**config.mk**
```make
export PLATFORM = ihp-sg13g2
export DESIGN_NAME = mips_seq_ctrl
export DESIGN_NICKNAME = d
export VERILOG_FILES = /design/src/rtl/mips_pkg.sv /design/src/rtl/mips_fetch_timer.sv /design/src/rtl/mips_seq_ctrl.sv
export SDC_FILE = /design/constraint.sdc
export NUM_CORES = 1
export LEC_CHECK = 0
export BUFFER_PORTS_ARGS = -buffer_cell sg13g2_buf_4
export CAP_MARGIN = 20
export CORE_UTILIZATION = 50
export CTS_CLUSTER_SIZE = 6
export DETAILED_ROUTE_END_ITERATION = 12
export HOLD_SLACK_MARGIN = 0.08
export PLACE_DENSITY = 0.81
export SYNTH_ARGS = -nofsm -noshare
export SYNTH_HDL_FRONTEND = slang
export SYNTH_SLANG_ARGS = --single-unit
```
**constraint.sdc**
```tcl
create_clock -name clk -period 1.5 [get_ports clk]
set_clock_uncertainty 0.1 [all_clocks]
set_input_delay 0.075 -clock clk [delete_from_list [all_inputs] [get_ports clk]]
set_output_delay 0.075 -clock clk [all_outputs]
set_load 0.02 [all_outputs]
```
**src/rtl/mips_pkg.sv**
```systemverilog
// Shared types and constants for the MIPS multi-cycle core.
// The ALU_CTRL_ILLEGAL code is shared with the opcode/func decoder.
package mips_pkg;

  typedef enum logic [2:0] {
    S_IDLE   = 3'd0,
    S_FETCH  = 3'd1,
    S_DECODE = 3'd2,
    S_EXEC   = 3'd3,
    S_WB     = 3'd4,
    S_HALT   = 3'd5
  } seq_state_t;

  typedef enum logic [1:0] {
    FAULT_NONE    = 2'b00,
    FAULT_ILLEGAL = 2'b01,
    FAULT_TIMEOUT = 2'b10
  } fault_t;

  localparam logic [5:0]  OPCODE_RTYPE     = 6'b000000;
  localparam logic [11:0] ALU_CTRL_ILLEGAL = 12'hFFF;

endpackage

```
**src/rtl/mips_fetch_timer.sv**
```systemverilog
// Saturating fetch-wait counter; expired_o flags the last allowed
// wait cycle. LIMIT=0 never expires.
module mips_fetch_timer #(
  parameter int unsigned LIMIT = 255
) (
  input  logic clk,
  input  logic rst_n,
  input  logic clr_i,
  input  logic en_i,
  output logic expired_o
);

  localparam int unsigned CW =
    (LIMIT < 2) ? 1 : $clog2(LIMIT);
  localparam logic [CW-1:0] LAST =
    CW'((LIMIT == 0) ? 0 : LIMIT - 1);

  logic [CW-1:0] cnt_q;
  logic [CW-1:0] cnt_d;

  always_comb begin
    cnt_d = cnt_q;
    if (clr_i)
      cnt_d = '0;
    else if (en_i && cnt_q != LAST)
      cnt_d = cnt_q + 1'b1;
  end

  always_ff @(posedge clk or negedge rst_n) begin
    if (!rst_n)
      cnt_q <= '0;
    else
      cnt_q <= cnt_d;
  end

  // expires on the LIMIT-th waiting cycle, before the counter moves
  assign expired_o = (LIMIT != 0) && en_i
                     && (cnt_q == LAST);

endmodule

```
**src/rtl/mips_seq_ctrl.sv**
```systemverilog
// Fetch/decode/exec/writeback sequencer for the multi-cycle MIPS core.
// Define MIPS_SEQ_CTRL_PERF_EN to add retired/stall counters.
module mips_seq_ctrl
  import mips_pkg::*;
#(
  parameter int unsigned FETCH_TIMEOUT = 255,
  parameter logic [11:0] ILLEGAL_CTRL  = ALU_CTRL_ILLEGAL
) (
  input  logic        clk,
  input  logic        rst_n,
  input  logic        run,
  input  logic        stop,
  input  logic        clear,
  output logic        imem_req,
  input  logic        imem_ack,
  input  logic [5:0]  opcode,
  input  logic        dec_write_reg,
  input  logic [11:0] dec_alu_ctrl,
  output logic        ir_we,
  output logic        pc_we,
  output logic        alu_en,
  output logic [11:0] alu_ctrl,
  output logic        alu_src_imm,
  output logic        reg_dst_rd,
  output logic        rf_we,
  output logic        halted,
  output logic [1:0]  fault,
  output logic [2:0]  state
`ifdef MIPS_SEQ_CTRL_PERF_EN
  ,
  output logic [31:0] retired_cnt,
  output logic [31:0] stall_cnt
`endif
);

  localparam logic [2:0] ST_IDLE   = S_IDLE;
  localparam logic [2:0] ST_FETCH  = S_FETCH;
  localparam logic [2:0] ST_DECODE = S_DECODE;
  localparam logic [2:0] ST_EXEC   = S_EXEC;
  localparam logic [2:0] ST_WB     = S_WB;
  localparam logic [2:0] ST_HALT   = S_HALT;

  logic [2:0]  state_q, state_d;
  logic [1:0]  fault_q, fault_d;
  logic [11:0] alu_ctrl_q;
  logic        wr_q;
  logic        imm_q;
  logic        rd_q;
  logic        in_fetch;
  logic        tmr_expired;

  assign in_fetch = (state_q == ST_FETCH);

  mips_fetch_timer #(
    .LIMIT (FETCH_TIMEOUT)
  ) u_timer (
    .clk       (clk),
    .rst_n     (rst_n),
    .clr_i     (!in_fetch || imem_ack),
    .en_i      (in_fetch),
    .expired_o (tmr_expired)
  );

  always_comb begin
    state_d = state_q;
    fault_d = fault_q;
    unique case (state_q)
      ST_IDLE:
        if (run) state_d = ST_FETCH;
      ST_FETCH:
        if (imem_ack) begin
          state_d = ST_DECODE;
        end else if (tmr_expired) begin
          state_d = ST_HALT;
          fault_d = FAULT_TIMEOUT;
        end
      ST_DECODE:
        if (dec_alu_ctrl == ILLEGAL_CTRL) begin
          state_d = ST_HALT;
          fault_d = FAULT_ILLEGAL;
        end else begin
          state_d = ST_EXEC;
        end
      ST_EXEC:
        state_d = ST_WB;
      ST_WB:
        state_d = stop ? ST_IDLE : ST_FETCH;
      ST_HALT:
        if (clear) begin
          state_d = ST_IDLE;
          fault_d = FAULT_NONE;
        end
      default: begin
        state_d = ST_HALT;
        fault_d = FAULT_ILLEGAL;
      end
    endcase
  end

  always_ff @(posedge clk or negedge rst_n) begin
    if (!rst_n) begin
      state_q <= ST_IDLE;
      fault_q <= FAULT_NONE;
    end else begin
      state_q <= state_d;
      fault_q <= fault_d;
    end
  end

  always_ff @(posedge clk or negedge rst_n) begin
    if (!rst_n) begin
      alu_ctrl_q <= '0;
      wr_q       <= 1'b0;
      imm_q      <= 1'b0;
      rd_q       <= 1'b0;
    end else if (state_q == ST_DECODE) begin
      alu_ctrl_q <= dec_alu_ctrl;
      wr_q       <= dec_write_reg;
      imm_q      <= (opcode != OPCODE_RTYPE);
      rd_q       <= (opcode == OPCODE_RTYPE);
    end
  end

  assign imem_req    = in_fetch;
  assign ir_we       = in_fetch && imem_ack;
  assign alu_en      = (state_q == ST_EXEC);
  assign pc_we       = (state_q == ST_WB);
  assign rf_we       = (state_q == ST_WB) && wr_q;
  assign halted      = (state_q == ST_HALT);
  assign fault       = fault_q;
  assign state       = state_q;
  assign alu_ctrl    = alu_ctrl_q;
  assign alu_src_imm = imm_q;
  assign reg_dst_rd  = rd_q;

`ifdef MIPS_SEQ_CTRL_PERF_EN
  logic [31:0] retired_q;
  logic [31:0] stall_q;

  always_ff @(posedge clk or negedge rst_n) begin
    if (!rst_n) begin
      retired_q <= '0;
      stall_q   <= '0;
    end else begin
      if (state_q == ST_WB)
        retired_q <= retired_q + 32'd1;
      if (in_fetch && !imem_ack)
        stall_q <= stall_q + 32'd1;
    end
  end

  assign retired_cnt = retired_q;
  assign stall_cnt   = stall_q;
`endif

endmodule

```
==> impl_metrics.toml, run 1 <==
[worst_setup_path]
worst_ep_required_time_ns = 1.50
rr_startpoint = "state[2]"
worst-setup-path-type = "in -> reg"
worstPathArrival_ns = 1.40
critPathCaptureType = "flip-flop"
cp-startpoint = "opcode[0]"
cp_max_fo = 2
cp-start-kind = "input port"

[cts]
numCtsBuffers = 5
root_buffer = "buf_2"
clk_latency_ns = 0.21
clkTransAtPathRegs_ns = 0.08
cts.path.max_buffers = 2
cts_tree = "done"
cts_max_level = 2
cts_setup_buffers = 0
clock_sinks = 28

[grt]
grt_use_total = 0.0804
grt_pass1_wl_um = 9100
grt-ovfl-total = 0
grt_start_max_net_pins = 9
antenna_found_initial = 0
grt_pass1_vias = 1252

[yosys]
synthCells = 111
ys_top_cells_by_count = "28 x dfrbpq_1, 15 x mux2_1, 11 x nor2_1, 6 x nand2_1, 6 x o21ai_1"
synthTopCellsByArea = "dfrbpq_1 59%, mux2_1 12%, nor2_1 3.5%"
synth_area_leader_cell = "dfrbpq_1"
synth_seq_area_share = 0.593
post-synth-top-count-cell = "dfrbpq_1"
yosys_warnings = 1
synth_fp_nets = 136
synthFlopType = "dfrbpq_1"
syn_area_per_cell_um2 = 20.8
synth.distinct_cells = 23
ys_ff_latch = 28
synth_area_um2 = 2310
synth.top_cell.area_share = 0.593

[route]
avgViaCountPerCell = 6.21
routedWlPerCell_um = 30.7
remaining_drc_errors = 0
ant_nets = 0
dr.pass1.iters = 4
routed_wl_um = 5860
vias = 1187
drt-initial-drc-count = 63

[final_layout]
syn_to_final_growth_pct = 48.2
num_antenna_cells = 0
fin_area_um2 = 3430
instances_no_fill = 191
nets = 218
drive_above_1_share = 0.293

[floorplanning]
rows = 17
core_area_um2 = 4350
io_pins = 50
dieWidth_um = 103
tapCellCount = 0
die-area_um2 = 10600
initial_core_util = 0.531
die_y_um = 103

[sta]
period_needed_ns = 1.40
fin_crit_sh = 0.935
fmax_mhz = 713
maxSlewViolCount = 0
whs_ns = 0.118
setup_violations = 0
relSlewSlack = 0.889
fin_setup_tns_ns = 0
hold_viol_final = 0
drv_fanout = 0
rsz0062_at_grt = "no"
worst_pin_slew_ns = 0.279

[power]
switching_share = 0.283
clockPowerShare = 0.079
p_seq_frac = 0.533
p_comb_frac = 0.389
power_density_nw_per_um2 = 813
vdd_ir_drop_max_mv = 8.28
p_sw_w = 0.000787
intPower_w = 0.00200
leakagePower_nw = 93.7

[min_path]
hold_start = "stop"
hp-class = "in -> reg"

[place]
hpwl_um = 3990
io_buffers = 49
place_inst = 166
gp_congestion = 0.561
dpl-instance-area_um2 = 3050

[flow_run]
maxCapViolations = 0

[outcome]
status = "complete, no violations"
## final timing paths
kind,cells after the start,slack [ns],endpoint
worst max register to register,5,0.19,alu_ctrl[7]
min in group asynchronous,2,0.33,alu_src_imm
worst min register to register,2,0.22,fault[1]
max in group asynchronous,3,0.66,alu_ctrl[3]
worst max-delay path,6,0.1,reg_dst_rd
worst min-delay path,5,0.12,state[0]
## cells in the final DEF, fill, tap and decap left out
cell / n
o21ai_1: 6
dfrbpq_1: 28
inv_1: 5
xor2_1: 2
and3_1: 1
buf_4: 49
xnor2_1: 5
a22oi_1: 1
a21oi_1: 4
mux2_1: 15
nand3b_1: 2
nor2_1: 11
buf_1: 9
nand3_1: 1
or3_1: 2
or4_1: 1
nand2b_2: 1
and2_1: 2
buf_2: 6
dlygate4sd3_1: 20
nand2_1: 6
nor4_1: 2
a21o_1: 3
nand4_1: 5
nor3_1: 4
## registers in the layout, summed over array words and instances, names as in the netlist
name and cells:
alu_ctrl 12, u_timer.cnt_q 8, state 3, fault 2, alu_src_imm 1, reg_dst_rd 1
wr_q 1
## cell type report
| class | count | area (um^2) |
|---|---|---|
| Clock buffer | 5 | 45.4 |
| Fill cell | 149 | 924 |
| Inverter | 5 | 27.2 |
| Multi-Input combinational cell | 74 | 869 |
| Sequential cell | 28 | 1370 |
| Timing Repair Buffer | 79 | 1110 |
## per-layer routing
metal	GRT usage	share of wire	wire [um]	vias up
Metal5	0	0	0	-
Metal4	0.00551	0.055	325	0
Metal3	0.108	0.39	2280	35
Metal2	0.225	0.55	3250	579
Metal1	-	-	-	573
## logic make-up after synthesis
kind of cell / after synthesis / synth area share
DFF: 28 / 0.593
buffers and inverters: 9 / 0.0306
muxes: 15 / 0.118
xor gates and xnor gates: 7 / 0.0440
and+or+nand+nor: 38 / 0.154
AOI/OAI and AO/OA: 14 / 0.0604
## power groups by stage
stage	sequential [W]	combinational, W	clock (W)
6_report	0.00148	0.00108	0.000219
3_3_place_gp	0.00148	0.00102	0
4_1_cts	0.00147	0.00107	0.000213
2_1_floorplan	0.00160	0.000432	0
5_1_grt	0.00150	0.00115	0.000242
3_5_place_dp	0.00149	0.00103	0
## repair_timing
| action | 4_1_cts | 5_1_grt |
|---|---|---|
| gates resized for setup | 0 | 0 |
| hold buffers | 20 | 0 |
| hold endpoints to repair | 23 | 0 |
## worst max-delay path: stages
cell and delay, ns:
dlygate4sd3_1 0.37, buf_4 0.08, or4_1 0.15, dlygate4sd3_1 0.39, nor4_1 0.22, a21o_1 0.13
## through the flow
step,power (W),utilization,worst slack [ns]
CTS,0.00276,0.788,0.185
global placement,0.00250,0.702,0.277
finish,0.00278,0.788,0.0971
floorplan,0.00203,-,0.290
global route,0.00290,0.788,0.0679
detailed placement,0.00253,0.702,0.237
(Power assumes the default switching activity.)
==> inputs of run 2 (changes only) <==
--- a/config.mk
+++ b/config.mk
@@ -7,11 +7,11 @@
 export LEC_CHECK = 0
 export BUFFER_PORTS_ARGS = -buffer_cell sg13g2_buf_4
 export CAP_MARGIN = 20
-export CORE_UTILIZATION = 50
+export CORE_UTILIZATION = 45
 export CTS_CLUSTER_SIZE = 6
 export DETAILED_ROUTE_END_ITERATION = 12
 export HOLD_SLACK_MARGIN = 0.08
-export PLACE_DENSITY = 0.81
+export PLACE_DENSITY = 0.77
 export SYNTH_ARGS = -nofsm -noshare
 export SYNTH_HDL_FRONTEND = slang
 export SYNTH_SLANG_ARGS = --single-unit
==> constraint.sdc (replaced) <==
create_clock -name clk -period 1.25 [get_ports clk]
set_clock_uncertainty 0.1 [all_clocks]
set_input_delay 0.0625 -clock clk [delete_from_list [all_inputs] [get_ports clk]]
set_output_delay 0.0625 -clock clk [all_outputs]
set_load 0.02 [all_outputs]
==> run 2 against run 1 <==
  * Worst setup slack lost 0.067 ns
  * Count of clock-buffer cells in the layout is the same
  * Final area grew 3.1%
  * Highest routed layer unchanged
  * Global-route usage shrank 1.0 points
==> impl_metrics.toml, run 2 (synthesized netlist as in run 1, its figures left out) <==
[worst_setup_path]
cp_max_fo = 3
worst_ep_required_time_ns = 1.23
rr_startpoint = "state[1]"
worstPathArrival_ns = 1.21
critPathCaptureType = "flip-flop"
worst-setup-path-type = "in -> reg"
cp-startpoint = "dec_alu_ctrl[3]"
cp-start-kind = "input port"

[flow_run]
maxCapViolations = 0

[place]
place_ws_ns = -0.0303
io_buffers = 49
hpwl_um = 3890
place_inst = 166
gp_congestion = 0.580

[route]
route.metal4.wl_um = 154
remaining_drc_errors = 0
routed_wl_um = 5450
routedWlPerCell_um = 27.8
drt-metal2-wl_um = 2760
vias = 1151
ant_nets = 0
drt-initial-drc-count = 39
wl_metal3_um = 2540
avgViaCountPerCell = 5.87
dr.pass1.iters = 4

[final_layout]
instances_no_fill = 196
largest_register_ffs = 12
fillers = 183
most-common-layout-cells = "54 x buf_4, 26 x dfrbpq_1, 22 x dlygate4sd3_1"
final_common_cell = "buf_4"
syn_to_final_growth_pct = 52.7
num_antenna_cells = 0
nets = 223
drive_above_1_share = 0.311

[power]
leakagePower_nw = 119
vdd_ir_drop_max_mv = 15.2
power_density_nw_per_um2 = 975

[floorplanning]
dieWidth_um = 107
io_pins = 50
initial_core_util = 0.478
core_area_um2 = 4830
tapCellCount = 0
die_y_um = 107
rows = 18
die-area_um2 = 11400

[cts]
numCtsBuffers = 5
cts.path.max_buffers = 2
root_buffer = "buf_4"
cts_max_level = 2
clkTransAtPathRegs_ns = 0.05
cts_tree = "done"
clock_sinks = 28
clk_latency_ns = 0.20

[grt]
grt_start_max_net_pins = 9
antenna_found_initial = 0
grt-ovfl-total = 0
grt_pass1_vias = 1173
grt_use_total = 0.0701
grt_pass1_wl_um = 8430

[sta]
rsz0062_at_grt = "yes"
maxSlewViolCount = 0
setup_violations = 0
relSlewSlack = 0.887
drv_fanout = 0
hold_viol_final = 0
setup_ws_ns = 0.0297
worst_pin_slew_ns = 0.284
period_needed_ns = 1.22
fin_setup_tns_ns = 0
fmax_mhz = 819
fin_crit_sh = 0.976

[min_path]
hp-class = "in -> reg"
hold_start = "stop"

[outcome]
status = "complete, no violations"
-- run 2: worst paths after layout --
| path | endpoint | slack, ns | cells after the start |
|---|---|---|---|
| worst max-delay path | fault[0] | 0.03 | 7 |
| worst min-delay path | state[0] | 0.14 | 5 |
| worst max register to register | state[0] | 0.05 | 5 |
| worst min register to register | fault[1] | 0.22 | 2 |
| max in group asynchronous | alu_ctrl[11] | 0.41 | 3 |
| min in group asynchronous | alu_ctrl[2] | 0.36 | 2 |
-- run 2: power breakdown --
part           internal [W]  switching [W]
clock network      0.000148       0.000179
registers           0.00164       0.000162
logic              0.000713       0.000598
-- run 2: layout make-up --
type / count / area [um^2] / area share
clock buffer: 5 / 72.6 / 0.0206
sequential: 28 / 1380 / 0.390
timing repair buffer: 84 / 1170 / 0.331
multi-input combinational: 74 / 887 / 0.251
inverter: 5 / 27.2 / 0.00771
-- run 2: worst max-delay path, stage by stage --
cell,delay (ns)
dlygate4sd3_1,0.36
buf_4,0.09
nand4_1,0.13
nor3_2,0.15
o21ai_1,0.14
nor2_1,0.10
mux2_1,0.17
-- run 2: routing by layer --
metal   vias to the layer above  part of all wire  track usage
Metal1                      582                 -            -
Metal2                      531              0.51        0.179
Metal3                       38              0.47        0.109
Metal4                        0             0.028            0
Metal5                        -                 0            0
-- run 2: timing repair --
item,in CTS,in global routing
hold endpoints to repair,24,0
pin swaps,0,3
resized for setup,1,3
setup buffers,0,3
endpoints found under the setup margin,1,12
hold buffers,22,0
-- run 2: through the flow --
| stage | utilization | cell area [um^2] | hold slack (ns) | power [W] |
|---|---|---|---|---|
| finish | 0.730 | 3530 | 0.140 | 0.00344 |
| global route | 0.730 | 3530 | 0.147 | 0.00360 |
| CTS | 0.724 | 3500 | 0.132 | 0.00340 |
| detailed placement | 0.632 | 3060 | 0.161 | 0.00304 |
| global placement | 0.632 | 3060 | 0.158 | 0.00300 |
| floorplan | - | 2310 | 0.0595 | 0.00243 |
==> inputs of run 3 (changes only) <==
--- a/config.mk
+++ b/config.mk
@@ -5,7 +5,7 @@
 export SDC_FILE = /design/constraint.sdc
 export NUM_CORES = 1
 export LEC_CHECK = 0
-export BUFFER_PORTS_ARGS = -buffer_cell sg13g2_buf_4
+export BUFFER_PORTS_ARGS = -buffer_cell sg13g2_buf_2
 export CAP_MARGIN = 20
 export CORE_UTILIZATION = 45
 export CTS_CLUSTER_SIZE = 6
==> run 3 against run 2 <==
  * Via count is 1.3% lower
  * Routed wire length is 6.1% lower
  * Highest routed layer unchanged
  * Count of clock-buffer cells in the layout stayed put
  * Non-clock buffer count is 9 higher
  * Largest cell class unchanged
  * Maximum frequency is 2.2% higher
  * Worst setup slack better by 0.027 ns
  * Register-to-register slack hardly changed
==> impl_metrics.toml, run 3 (synthesized netlist as in run 1, its figures left out) <==
[outcome]
status = "complete, no violations"

[sta]
maxSlewViolCount = 0
drv_fanout = 0
fmax_mhz = 838
relSlewSlack = 0.910
fin_crit_sh = 0.955
hold_viol_final = 0
rsz0062_at_grt = "yes"
worst_pin_slew_ns = 0.227
period_needed_ns = 1.19
setup_violations = 0
fin_setup_tns_ns = 0

[cts]
cts_max_level = 2
cts.path.max_buffers = 2
cts_tree = "done"
clk_latency_ns = 0.19
clkTransAtPathRegs_ns = 0.05
numCtsBuffers = 5
root_buffer = "buf_4"
clock_sinks = 28

[final_layout]
fillers = 207
drive_above_1_share = 0.317
num_antenna_cells = 0
final_common_cell = "buf_2"
ff_latch_area_um2 = 1380
nets = 232
syn_to_final_growth_pct = 44.3
most-common-layout-cells = "50 x buf_2, 22 x dlygate4sd3_1, 21 x dfrbpq_1, 21 x buf_1, 15 x mux2_1"
utilization = 0.690
largest_register_ffs = 12
multi_input_area_um2 = 887
instances_no_fill = 205

[floorplanning]
core_area_um2 = 4830
io_pins = 50
die_y_um = 107
tapCellCount = 0
initial_core_util = 0.478
rows = 18
dieWidth_um = 107
die-area_um2 = 11400

[place]
place_inst = 167
gp_congestion = 0.574
io_buffers = 49
hpwl_um = 3570

[worst_setup_path]
cp_max_fo = 3
worstPathArrival_ns = 1.16
rrSetupSlack_ns = 0.06
rr_startpoint = "u_timer.cnt_q[3]"
r2r-end = "state[2]"
cp-start-kind = "flip-flop"
reg2regPathDepth = 6
worst-setup-path-type = "reg -> reg"
critPathCaptureType = "flip-flop"
worst_ep_required_time_ns = 1.22

[route]
avgViaCountPerCell = 5.54
ant_nets = 0
drt-initial-drc-count = 65
remaining_drc_errors = 0
vias = 1136
routed_wl_um = 5120
dr.pass1.iters = 4
routedWlPerCell_um = 25.0

[grt]
grt_pass1_wl_um = 7630
grt_start_max_net_pins = 9
grt_use_total = 0.0628
antenna_found_initial = 0
grt-ovfl-total = 0
grt_pass1_vias = 1171

[min_path]
hold_depth = 5
hold_end = "state[0]"
hold_start = "stop"
hp-class = "in -> reg"

[power]
leakagePower_nw = 124
power_density_nw_per_um2 = 979
p_total_w = 0.00327
vdd_ir_drop_max_mv = 10.0

[flow_run]
maxCapViolations = 0
==> run 3: changes by cell type in the layout (fill, tap and decap cells not counted) <==
cell,before,now
buf_2,2,50
dfrbpq_2,2,7
buf_4,54,5
dfrbpq_1,26,21
buf_1,11,21
==> run 3: metrics by stage <==
| stage | instance area [um^2] | hold WS (ns) | setup WS, ns |
|---|---|---|---|
| 4_1_cts | 3230 | 0.120 | 0.0112 |
| 3_3_place_gp | 2790 | 0.157 | 0.0569 |
| 6_report | 3340 | 0.135 | 0.0562 |
| 3_5_place_dp | 2790 | 0.162 | 0.0301 |
| 5_1_grt | 3340 | 0.158 | -0.0444 |
| 2_1_floorplan | 2310 | 0.0595 | 0.0397 |
==> run 3: power breakdown <==
part / internal [W] / switching (W)
sequential: 0.00165 / 0.000140
clock: 0.000148 / 0.000169
combinational: 0.000580 / 0.000581
total: 0.00238 / 0.000890
==> run 3: how the worst max path moves through the flow <==
stage | startpoint | end | cells after the start
6_report | u_timer.cnt_q[3] | state[2] | 6
5_1_grt | u_timer.cnt_q[1] | state[2] | 6
4_1_cts | state[0] | state[0] | 5
3_5_place_dp | state[0] | state[0] | 5
3_3_place_gp | u_timer.cnt_q[2] | fault[0] | 5
2_1_floorplan | state[1] | fault[0] | 6
==> run 3: routing by layer <==
layer	vias up	routed length, um	GRT usage
Metal1	600	-	-
Metal2	512	2440	0.143
Metal3	24	2560	0.110
Metal4	0	115	0.00130
Metal5	-	0	0
==> run 3: worst max-delay path, cell delays in order (launching register included) <==
cell      delay (ns)
dfrbpq_2        0.20
nand4_1         0.13
nor4_2          0.20
o21ai_1         0.18
buf_1           0.10
a21o_1          0.11
o21ai_1         0.04
==> run 3: area by class of cell <==
class / count / area share
clock buffer: 5 / 0.0218
timing repair buffer: 93 / 0.289
inverter: 5 / 0.00816
sequential: 28 / 0.415
multi-input combinational: 74 / 0.266
==> run 3: repair_timing <==
item,CTS,global route
endpoints found under the hold margin,21,0
resized for setup,0,9
hold buffers,22,0
setup endpoints to repair,0,17
setup buffers,0,11
